This run uses the IHP SG13G2 PDK with a modified .lib file. The gates' delay, capacitance and power values were changed, so the results differ from those of the original IHP SG13G2. The other PDK files (.lef, .gds, wire RC) are unchanged.

<file path="src/rtl/fetch_pkg.sv">
// Shared types and constants for the instruction fetch stage.
package fetch_pkg;

  localparam int          INST_BYTES = 4;
  localparam logic [31:0] NOP_INST   = 32'h0000_0013;

  typedef struct packed {
    logic [31:0] pc;
    logic [31:0] inst;
  } fetch_entry_t;

  function automatic logic [31:0] align_pc(input logic [31:0] pc);
    return {pc[31:2], 2'b00};
  endfunction

endpackage

</file>
<file path="src/rtl/fetch_queue.sv">
// Circular FIFO of {pc, inst} entries between fetch and decode.
// Flush has priority over push and pop.
module fetch_queue
  import fetch_pkg::*;
#(
  parameter  int QUEUE_DEPTH = 4,
  localparam int PTR_W       = $clog2(QUEUE_DEPTH),
  localparam int CNT_W       = PTR_W + 1
) (
  input  logic               clock,
  input  logic               reset,
  input  logic               push,
  input  logic               pop,
  input  logic               flush,
  input  fetch_entry_t       push_entry,
  output fetch_entry_t       head,
  output logic               full,
  output logic               empty,
  output logic [CNT_W-1:0]   count
);

  fetch_entry_t     mem [QUEUE_DEPTH];
  logic [PTR_W-1:0] rd_ptr;
  logic [PTR_W-1:0] wr_ptr;
  logic             do_push;
  logic             do_pop;

  assign full    = (count == CNT_W'(QUEUE_DEPTH));
  assign empty   = (count == '0);
  assign do_pop  = pop && !empty;
  assign do_push = push && (!full || do_pop);
  assign head    = mem[rd_ptr];

  // NOTE: the storage array has no reset; count/pointers alone define which
  // entries are valid, so clearing the data would only cost logic.
  always_ff @(posedge clock) begin
    if (do_push && !flush) mem[wr_ptr] <= push_entry;
  end

  always_ff @(posedge clock) begin
    if (reset || flush) begin
      rd_ptr <= '0;
      wr_ptr <= '0;
      count  <= '0;
    end else begin
      if (do_push) wr_ptr <= wr_ptr + 1'b1;
      if (do_pop)  rd_ptr <= rd_ptr + 1'b1;
      if (do_push && !do_pop)      count <= count + 1'b1;
      else if (do_pop && !do_push) count <= count - 1'b1;
    end
  end

endmodule

</file>
<file path="src/rtl/inst_fetch_unit.sv">
// Fetch stage: owns the fetch PC, drives the icache, queues {pc, inst} for decode.
// Optional zero-latency bypass of an empty queue: define FETCH_BYPASS_EN.
module inst_fetch_unit
  import fetch_pkg::*;
#(
  parameter logic [31:0] RESET_PC    = 32'h0000_0000,
  parameter int          QUEUE_DEPTH = 4
) (
  input  logic        clock,
  input  logic        reset,
  output logic [31:0] cache_address,
  output logic        cache_read_enable,
  input  logic [31:0] cache_inst,
  input  logic        cache_waitrequest,
  input  logic        cache_inst_valid,
  input  logic        redirect_valid,
  input  logic [31:0] redirect_pc,
  output logic        out_valid,
  output logic [31:0] out_inst,
  output logic [31:0] out_pc,
  input  logic        out_ready
);

  localparam int CNT_W = $clog2(QUEUE_DEPTH) + 1;

  logic [31:0]      fetch_pc;
  logic [31:0]      pending_pc;
  logic             hold;
  logic             pending;
  logic             accept;
  logic             stalled;
  logic             keep;
  logic             q_push;
  logic             q_pop;
  logic             q_full;
  logic             q_empty;
  logic [CNT_W-1:0] q_count;
  fetch_entry_t     q_head;
  fetch_entry_t     new_entry;
  fetch_entry_t     out_entry;

  assign cache_address     = fetch_pc;
  assign cache_read_enable = !reset && (!q_full || hold);
  assign accept            = cache_read_enable && cache_inst_valid && !cache_waitrequest;
  // A refill still outstanding this cycle; a redirect now must be deferred.
  assign stalled           = hold && !accept;
  assign keep              = accept && !pending && !redirect_valid;
  assign new_entry         = '{pc: fetch_pc, inst: cache_inst};

`ifdef FETCH_BYPASS_EN
  logic bypass;
  assign bypass    = keep && q_empty;
  assign out_valid = !q_empty || bypass;
  assign out_entry = q_empty ? new_entry : q_head;
  assign q_push    = keep && !(bypass && out_ready);
`else
  assign out_valid = !q_empty;
  assign out_entry = q_head;
  assign q_push    = keep;
`endif

  assign q_pop    = out_ready && !q_empty;
  assign out_pc   = out_valid ? out_entry.pc   : 32'h0;
  assign out_inst = out_valid ? out_entry.inst : NOP_INST;

  always_ff @(posedge clock) begin
    if (reset) begin
      fetch_pc   <= align_pc(RESET_PC);
      pending_pc <= '0;
      hold       <= 1'b0;
      pending    <= 1'b0;
    end else if (redirect_valid && stalled) begin
      pending    <= 1'b1;
      pending_pc <= align_pc(redirect_pc);
    end else if (redirect_valid) begin
      fetch_pc <= align_pc(redirect_pc);
      hold     <= 1'b0;
      pending  <= 1'b0;
    end else if (accept) begin
      hold     <= 1'b0;
      pending  <= 1'b0;
      fetch_pc <= pending ? pending_pc : fetch_pc + INST_BYTES;
    end else if (cache_read_enable && cache_waitrequest) begin
      hold <= 1'b1;
    end
  end

  fetch_queue #(.QUEUE_DEPTH(QUEUE_DEPTH)) u_queue (
    .clock      (clock),
    .reset      (reset),
    .push       (q_push),
    .pop        (q_pop),
    .flush      (redirect_valid),
    .push_entry (new_entry),
    .head       (q_head),
    .full       (q_full),
    .empty      (q_empty),
    .count      (q_count)
  );

endmodule

</file>
<file path="config.mk">
export PLATFORM = ihp-sg13g2
export DESIGN_NAME = inst_fetch_unit
export DESIGN_NICKNAME = d
export VERILOG_FILES = /design/src/rtl/fetch_pkg.sv /design/src/rtl/fetch_queue.sv /design/src/rtl/inst_fetch_unit.sv
export SDC_FILE = /design/constraint.sdc
export NUM_CORES = 1
export LEC_CHECK = 0
export BUFFER_PORTS_ARGS = -buffer_cell sg13g2_buf_4
export CAP_MARGIN = 0
export CORE_MARGIN = 18
export CORE_UTILIZATION = 40
export CTS_CLUSTER_DIAMETER = 100
export DETAILED_ROUTE_END_ITERATION = 8
export LIB_FILES = /design/modified/sg13g2_stdcell_typ_1p20V_25C.lib
export PLACE_DENSITY = 0.6
export SLEW_MARGIN = 20
export SYNTH_ARGS = -nofsm -noshare
export SYNTH_HDL_FRONTEND = slang
export SYNTH_HIERARCHICAL = 1
export SYNTH_SLANG_ARGS = --single-unit
</file>
<file path="constraint.sdc">
create_clock -name clock -period 1.8 [get_ports clock]
set_input_delay 0.09 -clock clock [delete_from_list [all_inputs] [get_ports clock]]
set_output_delay 0.09 -clock clock [all_outputs]
set_load 0.01 [all_outputs]
</file>
<file path="ihp-sg13g2_excerpts/config.mk">
# Some lines of ihp-sg13g2/config.mk
# The design's config.mk overrides what is set with ?=.
export DONT_USE_CELLS += \
sg13g2_lgcp_1 \
sg13g2_sighold \
sg13g2_slgcp_1 \
sg13g2_dfrbp_2
export MIN_ROUTING_LAYER    ?= Metal2
export MAX_ROUTING_LAYER    ?= Metal5
</file>
<file path="ihp-sg13g2_excerpts/tech.lef">
# Some lines of ihp-sg13g2/lef/sg13g2_tech.lef
LAYER Metal1
  TYPE ROUTING ;
  DIRECTION HORIZONTAL ;
  PITCH 0.42 ;
  WIDTH 0.16 ;
END Metal1
LAYER Metal2
  TYPE ROUTING ;
  DIRECTION VERTICAL ;
  PITCH 0.48 ;
  WIDTH 0.20 ;
END Metal2
LAYER Metal3
  TYPE ROUTING ;
  DIRECTION HORIZONTAL ;
  PITCH 0.42 ;
  WIDTH 0.20 ;
END Metal3
LAYER Metal4
  TYPE ROUTING ;
  DIRECTION VERTICAL ;
  PITCH 0.48 ;
  WIDTH 0.20 ;
END Metal4
LAYER Metal5
  TYPE ROUTING ;
  DIRECTION HORIZONTAL ;
  PITCH 0.42 ;
  WIDTH 0.20 ;
END Metal5
# Some lines of ihp-sg13g2/lef/sg13g2_stdcell.lef
SITE CoreSite
  CLASS CORE ;
  SIZE 0.48 BY 3.78 ;
END CoreSite
</file>
<file path="ihp-sg13g2_excerpts/setRC.tcl">
# Some lines of ihp-sg13g2/setRC.tcl
# kohm/um and pF/um, for estimates until the routed wires are extracted.
set_layer_rc -layer Metal2 -resistance 2.53519E-03 -capacitance 1.69121E-04
set_layer_rc -layer Metal3 -resistance 1.54329E-03 -capacitance 1.82832E-04
set_layer_rc -layer Metal4 -resistance 6.31424E-04 -capacitance 1.66454E-04
set_layer_rc -layer Metal5 -resistance 6.84051E-04 -capacitance 8.57431E-05
set_wire_rc -signal -resistance 2.07259E-03 -capacitance 1.73072E-04
set_wire_rc -clock -resistance 2.48603E-03 -capacitance 1.44812E-04
</file>
<file path="ihp-sg13g2_excerpts/modified/cells.lib">
/* modified .lib (not the original values) */
/* Excerpt of the modified library that the flow read. It holds, for a selection of cell families,
   the type with the most total area after synthesis of run 1. It also covers part of the worst
   setup path after synthesis of run 1. Some of that path's arcs have their delay table, with only
   the index points near the path's slews and loads. Where several tables fit an arc's edges, the
   slowest sets its delay; tables that set no delay on this path are left out. The other tables are
   samples, cut to their first index points. Everything else is left out. */
/* /design/modified/sg13g2_stdcell_typ_1p20V_25C.lib (modified) */
library (sg13g2_stdcell_typ_1p20V_25C) {
  delay_model : table_lookup;
  capacitive_load_unit (1,pf);
  leakage_power_unit : "1pW";
  time_unit : "1ns";
  voltage_unit : "1V";
  input_threshold_pct_fall : 50;
  input_threshold_pct_rise : 50;
  nom_voltage : 1.2;
  output_threshold_pct_fall : 50;
  output_threshold_pct_rise : 50;
  slew_lower_threshold_pct_fall : 20;
  slew_lower_threshold_pct_rise : 20;
  slew_upper_threshold_pct_fall : 80;
  slew_upper_threshold_pct_rise : 80;
  power_lut_template (POWER_7x7ds1) {
    variable_1 : input_transition_time;
    variable_2 : total_output_net_capacitance;
  }
  lu_table_template (TIMING_DELAY_7x7ds1) {
    variable_1 : input_net_transition;
    variable_2 : total_output_net_capacitance;
  }
  power_lut_template (passive_POWER_7x1ds1) {
    variable_1 : input_transition_time;
  }
  cell (sg13g2_a21oi_1) {
    area : 9.072;
    cell_leakage_power : 46.9356;
    pin (Y) {
      direction : "output";
      function : "!((A1*A2)+B1)";
    }
    pin (A1) {
      direction : "input";
      capacitance : 0.00319476;
    }
    pin (A2) {
      direction : "input";
      capacitance : 0.00323246;
    }
    pin (B1) {
      direction : "input";
      capacitance : 0.00305099;
    }
  }
  cell (sg13g2_a21oi_2) {
    area : 14.5152;
    pin (Y) {
      direction : "output";
      function : "!((A1*A2)+B1)";
      timing () {
        related_pin : "B1";
        timing_sense : negative_unate;
        timing_type : combinational;
        when : "(A1 * !A2)";
        cell_rise (TIMING_DELAY_7x7ds1) {
          index_1 ("0.0186, 0.0966");
          index_2 ("0.001, 0.0468");
          values ( \
            "0.048239, 0.212638", \
            "0.0792652, 0.254921" \
          );
        }
      }
    }
    pin (A1) {
      direction : "input";
      capacitance : 0.00616182;
    }
    pin (A2) {
      direction : "input";
      capacitance : 0.0064451;
    }
    pin (B1) {
      direction : "input";
      capacitance : 0.00597852;
    }
  }
  cell (sg13g2_and2_1) {
    area : 9.072;
    cell_leakage_power : 94.9509;
    pin (X) {
      direction : "output";
      function : "(A*B)";
      timing () {
        related_pin : "A";
        timing_sense : positive_unate;
        timing_type : combinational;
        cell_rise (TIMING_DELAY_7x7ds1) {
          index_1 ("0.0186, 0.0966, 0.174");
          index_2 ("0.001, 0.0234");
          values ( \
            "0.0656345, 0.133731", \
            "0.0975023, 0.166563", \
            "0.118415, 0.188293" \
          );
        }
      }
    }
    pin (A) {
      direction : "input";
      capacitance : 0.0019832;
    }
    pin (B) {
      direction : "input";
      capacitance : 0.00197817;
    }
  }
  cell (sg13g2_buf_16) {
    area : 45.36;
    cell_leakage_power : 789.672;
    pin (X) {
      direction : "output";
      function : "A";
      timing () {
        related_pin : "A";
        timing_sense : positive_unate;
        timing_type : combinational;
        cell_rise (TIMING_DELAY_7x7ds1) {
          index_1 ("0.174, 0.3294");
          index_2 ("0.001, 0.3744");
          values ( \
            "0.139271, 0.230345", \
            "0.181168, 0.277266" \
          );
        }
      }
      internal_power () {
        related_pin : "A";
        rise_power (POWER_7x7ds1) {
          index_1 ("0.0186, 0.0966");
          index_2 ("0.001, 0.3744, 0.624");
          values ( \
            "0.0944893, 0.105151, 0.105862", \
            "0.0930035, 0.100404, 0.102859" \
          );
        }
      }
    }
    pin (A) {
      direction : "input";
      capacitance : 0.0138104;
    }
  }
  cell (sg13g2_buf_8) {
    area : 23.5872;
    pin (X) {
      direction : "output";
      function : "A";
      timing () {
        related_pin : "A";
        timing_sense : positive_unate;
        timing_type : combinational;
        cell_fall (TIMING_DELAY_7x7ds1) {
          index_1 ("0.0186, 0.0966, 0.174");
          index_2 ("0.001, 0.1872, 0.312");
          values ( \
            "0.0743881, 0.151729, 0.193876", \
            "0.118234, 0.197002, 0.23922", \
            "0.147426, 0.228748, 0.270983" \
          );
        }
      }
    }
    pin (A) {
      direction : "input";
      capacitance : 0.00693828;
    }
  }
  cell (sg13g2_dfrbpq_1) {
    area : 48.9888;
    cell_leakage_power : 413.518;
    pin (Q) {
      direction : "output";
      function : "IQ";
      timing () {
        related_pin : "CLK";
        timing_sense : non_unate;
        timing_type : rising_edge;
        cell_rise (TIMING_DELAY_7x7ds1) {
          index_1 ("0.0186, 0.0966, 0.174");
          index_2 ("0.001, 0.0234, 0.039");
          values ( \
            "0.117234, 0.166167, 0.198654", \
            "0.145412, 0.194776, 0.227351", \
            "0.164664, 0.213938, 0.246503" \
          );
        }
      }
    }
    pin (CLK) {
      direction : "input";
      capacitance : 0.00229883;
      internal_power () {
        rise_power (passive_POWER_7x1ds1) {
          index_1 ("0.0186, 0.0966");
          values ( \
            "0.0122619, 0.0118332" \
          );
        }
      }
    }
    pin (D) {
      direction : "input";
      capacitance : 0.00117828;
    }
    pin (RESET_B) {
      direction : "input";
      capacitance : 0.00422193;
    }
    ff (IQ,IQN) {
      clear : "RESET_B'";
      clocked_on : "CLK";
      next_state : "D";
    }
  }
  cell (sg13g2_inv_1) {
    area : 5.4432;
    cell_leakage_power : 50.4026;
    pin (Y) {
      direction : "output";
      function : "!(A)";
      timing () {
        related_pin : "A";
        timing_sense : negative_unate;
        timing_type : combinational;
        cell_rise (TIMING_DELAY_7x7ds1) {
          index_1 ("0.0186, 0.0966");
          index_2 ("0.001, 0.0234");
          values ( \
            "0.0160405, 0.0662196", \
            "0.0310701, 0.0993556" \
          );
        }
      }
    }
    pin (A) {
      direction : "input";
      capacitance : 0.00200722;
    }
  }
  cell (sg13g2_mux2_1) {
    area : 18.144;
    cell_leakage_power : 140.413;
    pin (X) {
      direction : "output";
      function : "(!S*A0)+(S*A1)";
      timing () {
        related_pin : "S";
        timing_sense : negative_unate;
        timing_type : combinational;
        when : "(A0 * !A1)";
        cell_rise (TIMING_DELAY_7x7ds1) {
          index_1 ("0.0186, 0.0966");
          index_2 ("0.001, 0.0234");
          values ( \
            "0.107473, 0.171868", \
            "0.138443, 0.202934" \
          );
        }
      }
      internal_power () {
        related_pin : "S";
        rise_power (POWER_7x7ds1) {
          index_1 ("0.0186, 0.0966");
          index_2 ("0.001, 0.0234");
          values ( \
            "0.0120721, 0.0125783", \
            "0.0119506, 0.0124312" \
          );
        }
      }
    }
    pin (A0) {
      direction : "input";
      capacitance : 0.00291958;
    }
    pin (A1) {
      direction : "input";
      capacitance : 0.00302884;
    }
    pin (S) {
      direction : "input";
      capacitance : 0.00530283;
    }
  }
  cell (sg13g2_nand2_1) {
    area : 7.2576;
    cell_leakage_power : 29.2484;
    pin (Y) {
      direction : "output";
      function : "!(A*B)";
    }
    pin (A) {
      direction : "input";
      capacitance : 0.00282821;
    }
    pin (B) {
      direction : "input";
      capacitance : 0.00291856;
    }
  }
  cell (sg13g2_nand2b_2) {
    area : 14.5152;
    pin (Y) {
      direction : "output";
      function : "!(!A_N*B)";
      timing () {
        related_pin : "B";
        timing_sense : negative_unate;
        timing_type : combinational;
        cell_fall (TIMING_DELAY_7x7ds1) {
          index_1 ("0.0186, 0.0966");
          index_2 ("0.001, 0.0468");
          values ( \
            "0.031071, 0.145878", \
            "0.0548597, 0.192525" \
          );
        }
      }
    }
    pin (A_N) {
      direction : "input";
      capacitance : 0.00215569;
    }
    pin (B) {
      direction : "input";
      capacitance : 0.00550335;
    }
  }
  cell (sg13g2_nand3b_1) {
    area : 12.7008;
    pin (Y) {
      direction : "output";
      function : "!(!A_N*B*C)";
      timing () {
        related_pin : "C";
        timing_sense : negative_unate;
        timing_type : combinational;
        cell_fall (TIMING_DELAY_7x7ds1) {
          index_1 ("0.0186, 0.0966, 0.174");
          index_2 ("0.001, 0.0234");
          values ( \
            "0.0680652, 0.221831", \
            "0.0963005, 0.256455", \
            "0.115181, 0.285922" \
          );
        }
      }
    }
    pin (A_N) {
      direction : "input";
      capacitance : 0.00217811;
    }
    pin (B) {
      direction : "input";
      capacitance : 0.00291363;
    }
    pin (C) {
      direction : "input";
      capacitance : 0.00293004;
    }
  }
  cell (sg13g2_nor2b_1) {
    area : 9.072;
    cell_leakage_power : 54.7084;
    pin (Y) {
      direction : "output";
      function : "!(A+!B_N)";
    }
    pin (A) {
      direction : "input";
      capacitance : 0.00225108;
    }
    pin (B_N) {
      direction : "input";
      capacitance : 0.00174477;
    }
  }
  cell (sg13g2_nor4_1) {
    area : 10.8864;
    pin (Y) {
      direction : "output";
      function : "!(A+B+C+D)";
      timing () {
        related_pin : "A";
        timing_sense : negative_unate;
        timing_type : combinational;
        cell_rise (TIMING_DELAY_7x7ds1) {
          index_1 ("0.0186, 0.0966, 0.174, 0.3294");
          index_2 ("0.001, 0.0234");
          values ( \
            "0.0741568, 0.244865", \
            "0.090343, 0.261551", \
            "0.101128, 0.273908", \
            "0.115853, 0.295781" \
          );
        }
      }
    }
    pin (A) {
      direction : "input";
      capacitance : 0.0022998;
    }
    pin (B) {
      direction : "input";
      capacitance : 0.00231231;
    }
    pin (C) {
      direction : "input";
      capacitance : 0.00228869;
    }
    pin (D) {
      direction : "input";
      capacitance : 0.00218109;
    }
  }
  cell (sg13g2_o21ai_1) {
    area : 9.072;
    cell_leakage_power : 89.9144;
    pin (Y) {
      direction : "output";
      function : "!((A1+A2)*B1)";
      timing () {
        related_pin : "A1";
        timing_sense : negative_unate;
        timing_type : combinational;
        cell_rise (TIMING_DELAY_7x7ds1) {
          index_1 ("0.0186, 0.0966, 0.174");
          index_2 ("0.001, 0.0234");
          values ( \
            "0.0487943, 0.163248", \
            "0.0696043, 0.186903", \
            "0.0831353, 0.207148" \
          );
        }
      }
    }
    pin (A1) {
      direction : "input";
      capacitance : 0.00330412;
    }
    pin (A2) {
      direction : "input";
      capacitance : 0.00327379;
    }
    pin (B1) {
      direction : "input";
      capacitance : 0.00314544;
    }
  }
  cell (sg13g2_or2_1) {
    area : 9.072;
    cell_leakage_power : 83.8734;
    pin (X) {
      direction : "output";
      function : "(A+B)";
      timing () {
        related_pin : "A";
        timing_sense : positive_unate;
        timing_type : combinational;
        cell_rise (TIMING_DELAY_7x7ds1) {
          index_1 ("0.0186, 0.0966, 0.174");
          index_2 ("0.001, 0.0234, 0.039");
          values ( \
            "0.055803, 0.121118, 0.164116", \
            "0.0925951, 0.158428, 0.201479", \
            "0.116322, 0.183015, 0.226026" \
          );
        }
      }
    }
    pin (A) {
      direction : "input";
      capacitance : 0.00187625;
    }
    pin (B) {
      direction : "input";
      capacitance : 0.00174581;
    }
  }
  cell (sg13g2_tiehi) {
    area : 7.2576;
    cell_leakage_power : 24.3878;
    pin (L_HI) {
      direction : "output";
      function : "1";
    }
  }
  cell (sg13g2_xnor2_1) {
    area : 14.5152;
    cell_leakage_power : 134.389;
    pin (Y) {
      direction : "output";
      function : "!(A^B)";
      timing () {
        related_pin : "A";
        timing_sense : non_unate;
        timing_type : combinational;
        cell_rise (TIMING_DELAY_7x7ds1) {
          index_1 ("0.0186, 0.0966");
          index_2 ("0.001, 0.0234");
          values ( \
            "0.0407971, 0.139811", \
            "0.0614534, 0.163937" \
          );
        }
      }
    }
    pin (A) {
      direction : "input";
      capacitance : 0.00483474;
    }
    pin (B) {
      direction : "input";
      capacitance : 0.00437595;
    }
  }
}
</file>
(results with the modified .lib)
* After elaboration in Yosys (flattened, before gate mapping)
Memories as Yosys holds them, arrays and structs flattened. A register that Yosys moved wholly into a read port is not among the register bits.
Index checks and enable logic that the tools add are counted.
** Storage, ports and cells
- Register bits after elaboration :: 71
- Latch bits :: 0
- Bits in writable memories :: 256
- Bits in read-only memories :: 0
- Bits of input ports :: 70
- Output and inout bits :: 98
- Word-level logic and storage cells :: 65
- Memories :: 1
** Memory list
- u_queue.mem :: words 4, bits a word 64, rd ports 1, clocked after memory_dff 1, write ports 1, line fetch_queue.sv:22 : fetch_entry_t mem [QUEUE_DEPTH];
** Cells by class
- $add $sub $neg :: 5
- $mul :: 0
- Div/mod/pow operators :: 0
- Order comparisons :: 0
- Equal/unequal tests :: 1
- Shift operators :: 0
- Multiplexer cells :: 17
- Bitwise logic cells :: 1
- Reductions and logical operators :: 33
** Operator list (number)
- $mux 32 :: 5
- $add 32x3->32 const B :: 1
- $logic_and 1x1->1 :: 14
- $logic_not 1->1 :: 9
- $mux 1 :: 8
- $mux 3 :: 2
- $reduce_bool 3->1 :: 2
- $add 2x1->2 const B :: 2
- $mux 2 :: 2
- $reduce_and 2->1 :: 2
- $reduce_bool 2->1 :: 2
- $add 3x1->3 const B :: 1
- $eq 3x3->1 const B :: 1
- $logic_not 3->1 :: 1
- $logic_or 1x1->1 :: 3
- $sub 3x1->3 const B :: 1
- $not 1->1 :: 1

* Longest topological paths before layout
Gate-level depths: netlist of run 1.
- Depth in word-level cells :: 13
- Depth in mapped cells :: 12

* Hierarchy
The synthesis of run 1 kept the hierarchy.
** By module, submodules not included
- fetch_queue :: times used 1, cells an instance 685, area each 21979.6 µm², seq. area each 12982.0 µm²
- inst_fetch_unit :: times used 1, cells an instance 596, area each 8088.3 µm², seq. area each 3037.3 µm²

* Worst setup path before layout of run 1
OpenSTA, ideal clock, no wires.
- Path type :: input to register
- Start :: input reset
- End :: memory u_queue/mem[1][10] in the netlist's numbering
- Library setup time :: 0.088 ns
- Arrival time :: 1.533 ns
- Data required time :: 1.712 ns
- Path slack :: 0.179 ns
- Cell stages on the path :: 11
- Path buffers :: 6
- Cell sequence :: buf_2 > buf_1 > buf_1 > nor4_1 > buf_16 > nand2b_2 > a21oi_2 > nand3b_1 > buf_8 > buf_16 > mux2_1
** Between the ends
- Longest elaborated chain between the ends :: 10
** Ends and longest elaborated chain
- start, declared :: line inst_fetch_unit.sv:10 : input logic reset,
- $logic_not 1->1 :: line inst_fetch_unit.sv:43 : assign cache_read_enable = !reset && (!q_full || hold);
- $logic_and 1x1->1 :: line inst_fetch_unit.sv:43
- $logic_and 1x1->1 (2 in series) :: line inst_fetch_unit.sv:44 : assign accept = cache_read_enable && cache_inst_valid && !cache_waitrequest;
- $logic_and 1x1->1 (2 in series) :: line inst_fetch_unit.sv:47 : assign keep = accept && !pending && !redirect_valid;
- via keep :: line inst_fetch_unit.sv:32 : logic keep;
- $logic_and 1x1->1 :: line fetch_queue.sv:31 : assign do_push = push && (!full || do_pop);
- $logic_and 1x1->1 :: line fetch_queue.sv:37 : if (do_push && !flush) mem[wr_ptr] <= push_entry;
- $mux 1 :: line fetch_queue.sv:37
- $mux 1 (not written as such) :: line fetch_queue.sv:37
- end, declared :: line fetch_queue.sv:22
The timed path passes the listed nets, and every way through them passes these cells.

* Use of the excerpt's cells after synthesis of run 1
** Instances and area
- dfrbpq_1 :: number 327, area of all instances 16019.3 µm²
- mux2_1 :: number 255, area of all instances 4626.7 µm²
- buf_16 :: number 20, area of all instances 907.2 µm²
- a21oi_1 :: number 80, area of all instances 725.8 µm²
- nor2b_1 :: number 76, area of all instances 689.5 µm²
- nand2_1 :: number 92, area of all instances 667.7 µm²
- buf_8 :: number 27, area of all instances 636.9 µm²
- o21ai_1 :: number 55, area of all instances 499.0 µm²
- nor4_1 :: number 9, area of all instances 98.0 µm²
- and2_1 :: number 10, area of all instances 90.7 µm²
- inv_1 :: number 16, area of all instances 87.1 µm²
- or2_1 :: number 9, area of all instances 81.6 µm²
- nand3b_1 :: number 5, area of all instances 63.5 µm²
- xnor2_1 :: number 3, area of all instances 43.5 µm²
- a21oi_2 :: number 1, area of all instances 14.5 µm²
- nand2b_2 :: number 1, area of all instances 14.5 µm²
- tiehi :: number 2, area of all instances 14.5 µm²
- types not in the excerpt (26) :: number 293, area of all instances 4787.9 µm²
- all cells :: number 1281, area of all instances 30067.9 µm²

* Cell delays on the worst setup path before layout of run 1
OpenSTA, ideal clock, no wires.
** Launch
- Path type :: input to register
- Input arrival :: 0.0900 ns
** Arcs
- buf_2 :: timing arc A->X, edges fall->fall, slew at the input 0.0000 ns, load 0.0310 pF, arc delay 0.1091 ns
- buf_1 :: timing arc A->X, edges fall->fall, slew at the input 0.0693 ns, load 0.0229 pF, arc delay 0.1522 ns
- buf_1 :: timing arc A->X, edges fall->fall, slew at the input 0.0930 ns, load 0.0287 pF, arc delay 0.1799 ns
- nor4_1 :: timing arc A->Y, edges fall->rise, slew at the input 0.1134 ns, load 0.0140 pF, arc delay 0.1926 ns
- buf_16 :: timing arc A->X, edges rise->rise, slew at the input 0.1882 ns, load 0.0257 pF, arc delay 0.1492 ns
- nand2b_2 :: timing arc B->Y, edges rise->fall, slew at the input 0.0338 ns, load 0.0079 pF, arc delay 0.0538 ns
- a21oi_2 :: timing arc B1->Y, edges fall->rise, slew at the input 0.0446 ns, load 0.0091 pF, arc delay 0.0883 ns
- nand3b_1 :: timing arc C->Y, edges rise->fall, slew at the input 0.0806 ns, load 0.0068 pF, arc delay 0.1318 ns
- buf_8 :: timing arc A->X, edges fall->fall, slew at the input 0.0973 ns, load 0.1024 pF, arc delay 0.1614 ns
- buf_16 :: timing arc A->X, edges fall->fall, slew at the input 0.0649 ns, load 0.0525 pF, arc delay 0.1114 ns
- mux2_1 :: timing arc S->X, edges fall->rise, slew at the input 0.0321 ns, load 0.0012 pF, arc delay 0.1133 ns
** End of the path
- Arrival time :: 1.5330 ns
- Data required time :: 1.7124 ns
- Path slack :: 0.1794 ns

(results with the modified .lib)
==> run_results.csv, run 1 <==
group,metric,value,unit
pwr,combinationalPowerShare,6.9,%
min_path,min_from,"redirect_valid",
routing,wl_metal4,904,um
pwr,swShare,12.4,%
die,nWellTaps,0,
pwr,pwr-share-seq,56.9,%
clock_network,clk_latency,380,ps
synth,synthCells,1281,
routing,vias,11198,
synth,avgSynthCellArea,23.5,um2
sta,slew_headroom,83.0,%
sta,fmax,0.616,GHz
clock_network,cts_num_sinks,327,
pwr,p_clk_share,36.3,%
worst_setup_path,worstSetupPathType,"reg -> out",
clock_network,numCtsBuffers,50,
worst_setup_path,critPathMaxStageDelay,270,ps
sta,setup_viol,0,
sta,rsz0062_at_grt,"no",
pwr,p_switching,2.52,mW
sta,hold_viol,0,
routing,wl,56.7,mm
grt,track_usage,7.64,%
synth,ys_ff_latch,327,
clock_network,cts.path.max_buffers,3,
grt,grt_pass1_vias,12143,
worst_setup_path,end_kind,"primary output",
finish,fin_util,50.5,%
pwr,p_leak,1190,nW
finish,diodes,0,
pwr,peakVddDrop,9.69,mV
worst_setup_path,r2r-start,"u_queue/count[1]$_SDFFE_PP0P_",
synth,synthTopCellsByCount,"dfrbpq_1 (327), mux2_1 (255), nand2_1 (92)",
finish,layout.nets,2029,
routing,ant_nets,0,
clock_network,cts_setup_buffers,0,
routing,top_layer_used,"Metal4",
worst_setup_path,cp_common_cell,"buf_4",
routing,drc,0,
clock_network,cts.clk_slew.worst_paths,30,ps
synth,yosysMostFrequentCell,"dfrbpq_1",
worst_setup_path,critPathArrivalTime,1530,ps
die,die_y,310,um
finish,syn2layout_area_growth,25.1,%
sta,fin_crit,1620,ps
routing,avgRoutedWirePerCell,28.9,um
synth,netlist_top_cells_area,"dfrbpq_1 (53%), mux2_1 (15%), mux4_1 (8.1%)",
sta,finClkSkew,16.1,ps
routing,metal3RoutedLength,25.6,mm
worst_setup_path,critPathRequiredTime,1710,ps
worst_setup_path,timing.critical_path.slowest_stage_cell,"mux4_1",
worst_setup_path,crit_chain,"buf_4, buf_2, mux4_1, nor2b_1, buf_4",
placement,portBuffers,163,
grt,grt_max_degree,9,
synth,synth_seq_area_share,53.3,%
finish,drive_gt1_share,14.8,%
clock_network,cts_root_buf,"buf_8",
die,die_x,310,um
min_path,holdCritPathClass,"in -> reg",
sta,hold_ws,81.0,ps
worst_setup_path,crit_fanout,8,
die,top_level_ports,168,
sta,post-route-period-util,90.2,%
placement,place_ws,35.7,ps
grt,grt_overflow_total,0,
routing,wl_metal2,30.2,mm
synth,synth_top_area_share,53.3,%
run,drv_cap,0,
placement,gp_congestion,0.498,
pwr,power.density,541,nW/um2
sta,finalSetupTns,0,ps
pwr,p_int,17.8,mW
synth,synth.yosys.warnings,4,
synth,synth_cell_types,43,
synth,synth_ff_type,"dfrbpq_1",
sta,tightest_slew,425,ps
routing,dr.first_iter.drc_count,442,
die,fp.dieArea,96200,um2
synth,synthesis.area,30100,um2
sta,final_max_slew_viol_count,0,
clock_network,htreeDepth,3,
sta,fin_ws,177,ps
routing,vias_per_cell,5.70,
clock_network,cts_tree,"done",
worst_setup_path,start_kind,"flop",
synth,yosysTopAreaCell,"dfrbpq_1",
placement,dp_hpwl,43.5,mm
grt,antenna_found_initial,0,
sta,drv_fanout,0,
outcome,outcome,"finished, final reports clean",
routing,firstDrtPassIters,4,
die,core,74500,um2
die,placementRows,72,
grt,grt_pass1_wl,87.3,mm
die,start_util,40.4,%
==> worst max-delay path: cells and delay by family (launching register included) <==
kind	cells	cell delay, ps
muxes	1	270
and+or+nand+nor	1	50
DFF	1	230
buffers and inverters	3	610
==> cell families after synthesis <==
family | share of synthesized area, %
multiplexers | 23.8
XOR/XNOR | 0.241
AO/OA/AOI/OAI | 5.59
flip-flops | 53.3
other | 0.0724
buffers and inverters | 7.51
AND/OR/NAND/NOR | 9.55
==> repair_timing <==
| item | in CTS | in global routing |
|---|---|---|
| pin swaps | 0 | 1 |
| hold endpoints to repair | 178 | 0 |
| gates resized for setup | 6 | 17 |
| hold buffers | 65 | 0 |
| setup endpoints to repair | 16 | 159 |
==> per-stage QoR <==
stage               instance area [um2]  power [mW]  instances
floorplan                         32500        12.6       1615
global placement                  34100        12.9       1842
detailed placement                34100        13.0       1842
CTS                               37500        20.4       1965
global route                      37600        20.8       1965
finish                            37600        20.3       1965
==> placed cells by master, fill, tap and decap left out, drive strengths merged, types with 10 or more instances in the layout <==
cell	instances
a21o	10
a21oi	81
a221oi	15
and2	10
buf	399
dfrbpq	327
dlygate4sd3	65
inv	17
mux2	259
mux4	64
nand2	93
nand3	24
nand4	10
nor2	44
nor2b	77
nor3	15
nor4	12
o21ai	55
tiehi	327
tielo	10
==> sequential cells by signal, summed over array words and instances, names as in the netlist, named ones only <==
signal          count
pending             1
u_queue/wr_ptr      2
u_queue/count       3
pending_pc         30
u_queue/rd_ptr      2
u_queue/mem       256
hold                1
cache_address      30
==> area by class of cell <==
| class | instances | area (um2) |
|---|---|---|
| Tie cell | 337 | 2450 |
| Clock buffer | 58 | 2400 |
| Sequential cell | 327 | 16000 |
| Fill cell | 4002 | 36900 |
| Inverter | 17 | 98.0 |
| Multi-Input combinational cell | 820 | 11800 |
| Timing Repair Buffer | 406 | 4860 |
==> per-layer routing <==
layer | vias up | GRT usage [%]
Metal3 | 135 | 12.5
Metal1 | 5952 | -
Metal5 | - | 0
Metal4 | 0 | 0
Metal2 | 5111 | 18.7
==> power groups by stage <==
stage	Clock (mW)	Sequential, mW	Combinational (mW)
floorplan	0	11.6	0.931
global placement	0	11.7	1.28
detailed placement	0	11.7	1.29
CTS	7.45	11.6	1.40
global route	7.73	11.6	1.51
finish	7.37	11.6	1.40
==> path summary, 6_finish.rpt <==
kind / cells after the start / to / slack [ps]
min: 5 / pending$_SDFFE_PP0P_ / 80
max: 5 / out_pc[4] / 180
min reg2reg: 2 / u_queue/rd_ptr[1]$_SDFFE_PP0P_ / 230
max reg2reg: 10 / u_queue/mem[2][18]$_DFFE_PP_ / 200
Note: power is estimated with default switching activity, not from simulation.
==> run 2, diff against run 1 <==
--- a/config.mk
+++ b/config.mk
@@ -13,6 +13,7 @@
 export DETAILED_ROUTE_END_ITERATION = 8
 export LIB_FILES = /design/modified/sg13g2_stdcell_typ_1p20V_25C.lib
 export PLACE_DENSITY = 0.6
+export REMOVE_ABC_BUFFERS = 1
 export SLEW_MARGIN = 20
 export SYNTH_ARGS = -nofsm -noshare
 export SYNTH_HDL_FRONTEND = slang
(results with the modified .lib)
==> run 2 against run 1 <==
Effect of this change: core utilization up 0.10 points; sequential share of layout area shrank 0.088 points; register-to-register slack worse by 40 ps; worst setup slack worse by 28 ps; cell count up 0.51%; cell area up 0.21%; worst hold slack worse by 38 ps; combinational power about the same; critical endpoint is now u_queue/mem[0][28]$_DFFE_PP_; largest power group unchanged.
==> run_results.csv, run 2 (synthesis results as in run 1) <==
group,metric,value,unit
sta,fin_ws,149,ps
pwr,p_switching,2.52,mW
placement,portBuffers,163,
die,die_y,310,um
clock_network,numCtsBuffers,51,
routing,drc,0,
grt,grt_pass1_wl,88.4,mm
grt,grt_max_degree,9,
worst_setup_path,worstSetupPathType,"in -> reg",
worst_setup_path,end_kind,"flop",
clock_network,cts_root_buf,"buf_8",
pwr,pwr-share-seq,56.6,%
worst_setup_path,critPathRequiredTime,2080,ps
finish,largest_reg_flops,256,
pwr,combinationalPowerShare,6.8,%
sta,finClkSkew,10.3,ps
grt,antenna_found_initial,0,
routing,dr.first_iter.drc_count,349,
placement,dpl-instance-area,34100,um2
finish,syn2layout_area_growth,25.3,%
worst_setup_path,crit_fanout,8,
pwr,p_int,17.9,mW
finish,layout.nets,2038,
pwr,swShare,12.3,%
grt,track_usage,7.73,%
die,placementRows,72,
sta,post-route-period-util,91.7,%
clock_network,cts_tree,"done",
worst_setup_path,critPathArrivalTime,1930,ps
finish,mostFrequentLayoutCells,"dfrbpq_1 (327), tiehi (327), mux2_1 (255), buf_4 (167), buf_1 (140)",
clock_network,cts_num_sinks,327,
pwr,power.density,542,nW/um2
sta,finalSetupTns,0,ps
grt,grt_overflow_total,0,
die,fp.dieArea,96200,um2
die,die_x,310,um
die,top_level_ports,168,
routing,avgRoutedWirePerCell,29.2,um
sta,rsz0062_at_grt,"no",
pwr,p_leak,1180,nW
sta,fin_crit,1650,ps
routing,ant_nets,0,
worst_setup_path,critPathMaxStageDelay,420,ps
placement,gp_congestion,0.512,
min_path,holdCritPathClass,"in -> reg",
pwr,power,20.4,mW
pwr,peakVddDrop,7.62,mV
die,core,74500,um2
worst_setup_path,start_kind,"primary input",
worst_setup_path,crit_chain,"dlygate4sd3_1, buf_4, nand2b_1, nor4_1, nand2b_2, nor4_1, buf_2, buf_1, mux2_1",
routing,wl,57.7,mm
clock_network,clk_latency,370,ps
routing,vias_per_cell,5.61,
die,nWellTaps,0,
finish,regMostFlops,"u_queue/mem",
grt,grt_pass1_vias,12126,
clock_network,cts.clk_slew.worst_paths,30,ps
finish,finish.instance_area,37700,um2
finish,drive_gt1_share,14.6,%
pwr,p_clk_share,36.6,%
outcome,outcome,"finished, final reports clean",
run,drv_cap,0,
routing,firstDrtPassIters,4,
sta,final_max_slew_viol_count,0,
placement,place_ws,0.479,ps
clock_network,cts.path.max_buffers,3,
sta,hold_viol,0,
sta,tightest_slew,416,ps
sta,drv_fanout,0,
worst_setup_path,cp_common_cell,"nor4_1",
worst_setup_path,timing.critical_path.slowest_stage_cell,"dlygate4sd3_1",
finish,diodes,0,
sta,fmax,0.606,GHz
clock_network,htreeDepth,3,
sta,slew_headroom,83.4,%
routing,vias,11073,
die,start_util,40.4,%
sta,setup_viol,0,
placement,dp_hpwl,44.6,mm
==> run 2: worst paths after layout <==
path / startpoint / to / slack [ps] / cells past startpoint
max reg2reg: u_queue/count[1]$_SDFFE_PP0P_ / u_queue/mem[0][28]$_DFFE_PP_ / 160 / 9
max: cache_waitrequest / u_queue/mem[0][28]$_DFFE_PP_ / 150 / 9
min: out_ready / flop / 40 / 5
min reg2reg: u_queue/rd_ptr[1]$_SDFFE_PP0P_ / u_queue/rd_ptr[1]$_SDFFE_PP0P_ / 230 / 2
==> run 2: what timing repair did <==
item,in CTS,in global routing
pin swaps,1,1
hold buffers,65,0
endpoints found under the hold margin,172,0
gates resized for setup,5,10
endpoints found under the setup margin,38,45
cloned,0,0
setup buffers,3,2
==> run 2: stage by stage <==
step,util (%),hold slack [ps],std cells
global placement,45.8,223,1845
CTS,50.5,16.2,1973
floorplan,-,130,1501
global route,50.6,9.61,1975
finish,50.6,43.0,1975
detailed placement,45.8,225,1845
==> run 2: layout make-up <==
cell class | count | area (um2)
Clock buffer | 58 | 2430
Timing Repair Buffer | 414 | 4900
Clock inverter | 2 | 14.5
Inverter | 17 | 98.0
Tie cell | 337 | 2450
Fill cell | 4093 | 36800
Multi-Input combinational cell | 820 | 11800
Sequential cell | 327 | 16000
==> run 2: layer usage <==
metal	part of all wire [%]	wire length [um]	track usage, %
Metal3	46	26700	12.9
Metal4	1.2	689	0.0792
Metal5	0	0	0
Metal2	53	30300	18.5
==> run 2: critical path: cells and delay by family <==
kind	cells	cell delay, ps
buffers and inverters	4	1030
multiplexers	1	200
AND/OR/NAND/NOR	4	610
==> run 2: power groups by stage <==
stage	registers (mW)	logic (mW)	clock network, mW
floorplan	11.6	0.841	0
finish	11.6	1.39	7.48
CTS	11.6	1.39	7.59
detailed placement	11.7	1.28	0
global placement	11.7	1.27	0
global route	11.6	1.50	7.84
==> run 3, diff against run 2 <==
--- a/config.mk
+++ b/config.mk
@@ -5,7 +5,7 @@
 export SDC_FILE = /design/constraint.sdc
 export NUM_CORES = 1
 export LEC_CHECK = 0
-export BUFFER_PORTS_ARGS = -buffer_cell sg13g2_buf_4
+export BUFFER_PORTS_ARGS = -buffer_cell sg13g2_buf_1
 export CAP_MARGIN = 0
 export CORE_MARGIN = 18
 export CORE_UTILIZATION = 40
(results with the modified .lib)
==> run 3 against run 2 <==
Effect of this change: clock skew is 4.1 ps higher; sequential power hardly changed; first-iteration DRC count is 29% higher; worst setup slack worse by 17 ps; count of clock-buffer cells in the layout is 1 higher; combinational power is 7% lower; worst hold slack better by 20 ps; wire length is 0.24% lower; die area stayed put.
==> run_results.csv, run 3 (synthesis results as in run 1) <==
group,metric,value,unit
clock_network,cts_tree,"done",
routing,vias_per_cell,5.69,
die,nWellTaps,0,
run,drv_cap,0,
clock_network,numCtsBuffers,51,
worst_setup_path,crit_fanout,7,
min_path,whs_path_depth,5,
placement,dpl-instance-area,32900,um2
finish,largest_reg_flops,256,
worst_setup_path,end_kind,"flop",
clock_network,cts_setup_buffers,0,
finish,mostFrequentLayoutCells,"dfrbpq_1 (327), tiehi (327), buf_1 (291), mux2_1 (255), nand2_1 (92)",
worst_setup_path,cp_common_cell,"buf_1",
worst_setup_path,reg2reg_slack,160,ps
worst_setup_path,worstSetupPathType,"in -> reg",
sta,drv_fanout,0,
placement,dp_hpwl,44.0,mm
pwr,p_leak,1190,nW
grt,track_usage,7.73,%
die,fp.dieArea,96200,um2
sta,final_max_slew_viol_count,0,
routing,avgRoutedWirePerCell,29.3,um
sta,post-route-period-util,92.7,%
die,start_util,40.4,%
placement,gp_congestion,0.517,
grt,antenna_found_initial,0,
routing,dr.first_iter.drc_count,449,
min_path,holdCritPathClass,"in -> reg",
worst_setup_path,critPathMaxStageDelay,420,ps
outcome,outcome,"finished, final reports clean",
routing,firstDrtPassIters,4,
worst_setup_path,crit_chain,"dlygate4sd3_1, buf_1, nand2b_1, nor4_1, nand2b_2, a21oi_2, nand3b_1, buf_4, buf_1, buf_2, mux2_2",
finish,diodes,0,
clock_network,cts.clk_slew.worst_paths,30,ps
clock_network,htreeDepth,3,
routing,vias,11179,
die,placementRows,72,
worst_setup_path,r2r_cells,11,
worst_setup_path,r2r-start,"u_queue/count[0]$_SDFFE_PP0P_",
pwr,peakVddDrop,8.80,mV
die,die_y,310,um
finish,syn2layout_area_growth,21.2,%
finish,instances_no_fill,1964,
sta,fmax,0.599,GHz
routing,drc,0,
sta,fin_crit,1670,ps
finish,finish.instance_area,36400,um2
die,top_level_ports,168,
routing,wl,57.5,mm
clock_network,clk_latency,390,ps
placement,portBuffers,163,
finish,register_area,16000,um2
clock_network,cts.path.max_buffers,3,
finish,n_fill_cell,4151,
clock_network,cts_num_sinks,327,
finish,layout.nets,2028,
grt,grt_pass1_wl,88.0,mm
die,core,74500,um2
grt,grt_max_degree,9,
worst_setup_path,critPathArrivalTime,1960,ps
die,die_x,310,um
worst_setup_path,rr_endpoint,"u_queue/mem[1][1]$_DFFE_PP_",
sta,rsz0062_at_grt,"no",
finish,regMostFlops,"u_queue/mem",
worst_setup_path,start_kind,"primary input",
placement,place_inst,1841,
min_path,min_from,"out_ready",
finish,drive_gt1_share,6.52,%
pwr,power.density,560,nW/um2
pwr,power,20.4,mW
sta,slew_headroom,81.6,%
routing,ant_nets,0,
sta,setup_viol,0,
finish,fin_util,48.9,%
sta,finClkSkew,14.4,ps
sta,tightest_slew,461,ps
worst_setup_path,timing.critical_path.slowest_stage_cell,"dlygate4sd3_1",
sta,hold_viol,0,
worst_setup_path,critPathRequiredTime,2090,ps
finish,multi_input_area,11800,um2
grt,grt_pass1_vias,12243,
grt,grt_overflow_total,0,
clock_network,cts_root_buf,"buf_8",
## run 3: worst max-delay path by stage
stage	from	end	slack [ps]	cells after the start
3_3_place_gp	u_queue/count[2]$_SDFFE_PP0P_	u_queue/mem[1][15]$_DFFE_PP_	70	10
5_1_grt	u_queue/count[0]$_SDFFE_PP0P_	u_queue/mem[1][6]$_DFFE_PP_	6	11
2_1_floorplan	pending$_SDFFE_PP0P_	u_queue/mem[0][0]$_DFFE_PP_	-2450	5
4_1_cts	flop	out_inst[26]	10	5
6_report	cache_waitrequest	u_queue/mem[1][1]$_DFFE_PP_	130	11
3_5_place_dp	u_queue/count[2]$_SDFFE_PP0P_	u_queue/mem[1][31]$_DFFE_PP_	40	10
## run 3: critical path, delay by kind of cell
kind / cells / cell delay [ps]
multiplexers: 1 / 160
AND/OR/NAND/NOR: 4 / 590
AO/OA/AOI/OAI: 1 / 120
buffers and inverters: 5 / 1010
## run 3: power by group
group / switching, mW / internal (mW) / total, mW
clock: 1.96 / 5.58 / 7.54
sequential: 0.139 / 11.4 / 11.6
combinational: 0.441 / 0.848 / 1.29
total: 2.54 / 17.9 / 20.4
## run 3: what timing repair did
item,in CTS,in global routing
endpoints found under the hold margin,170,0
hold buffers,64,0
setup endpoints to repair,29,65
pin swaps,0,0
resized for setup,6,13
## run 3: layout make-up
cell class | count | area share (%)
multi-input cells | 820 | 32.3
inverters | 17 | 0.269
tie cells | 337 | 6.71
repair buffers | 404 | 9.98
clock buffers | 59 | 6.75
flip-flops and latches | 327 | 44.0
## run 3: through the flow
stage | TNS (ps) | hold slack [ps] | setup slack [ps]
floorplan | -607170 | 130 | -2450
finish | 0 | 63.3 | 131
global route | 0 | 59.9 | 6.11
global placement | 0 | 221 | 68.7
detailed placement | 0 | 221 | 43.4
CTS | 0 | 36.8 | 11.6
## run 3: per-layer routing
metal / share of wire, % / track usage [%] / routed length [um]
Metal5: 0.036 / 0 / 21
Metal3: 47 / 13.2 / 26900
Metal2: 52 / 18.3 / 30100
Metal4: 0.78 / 0 / 450
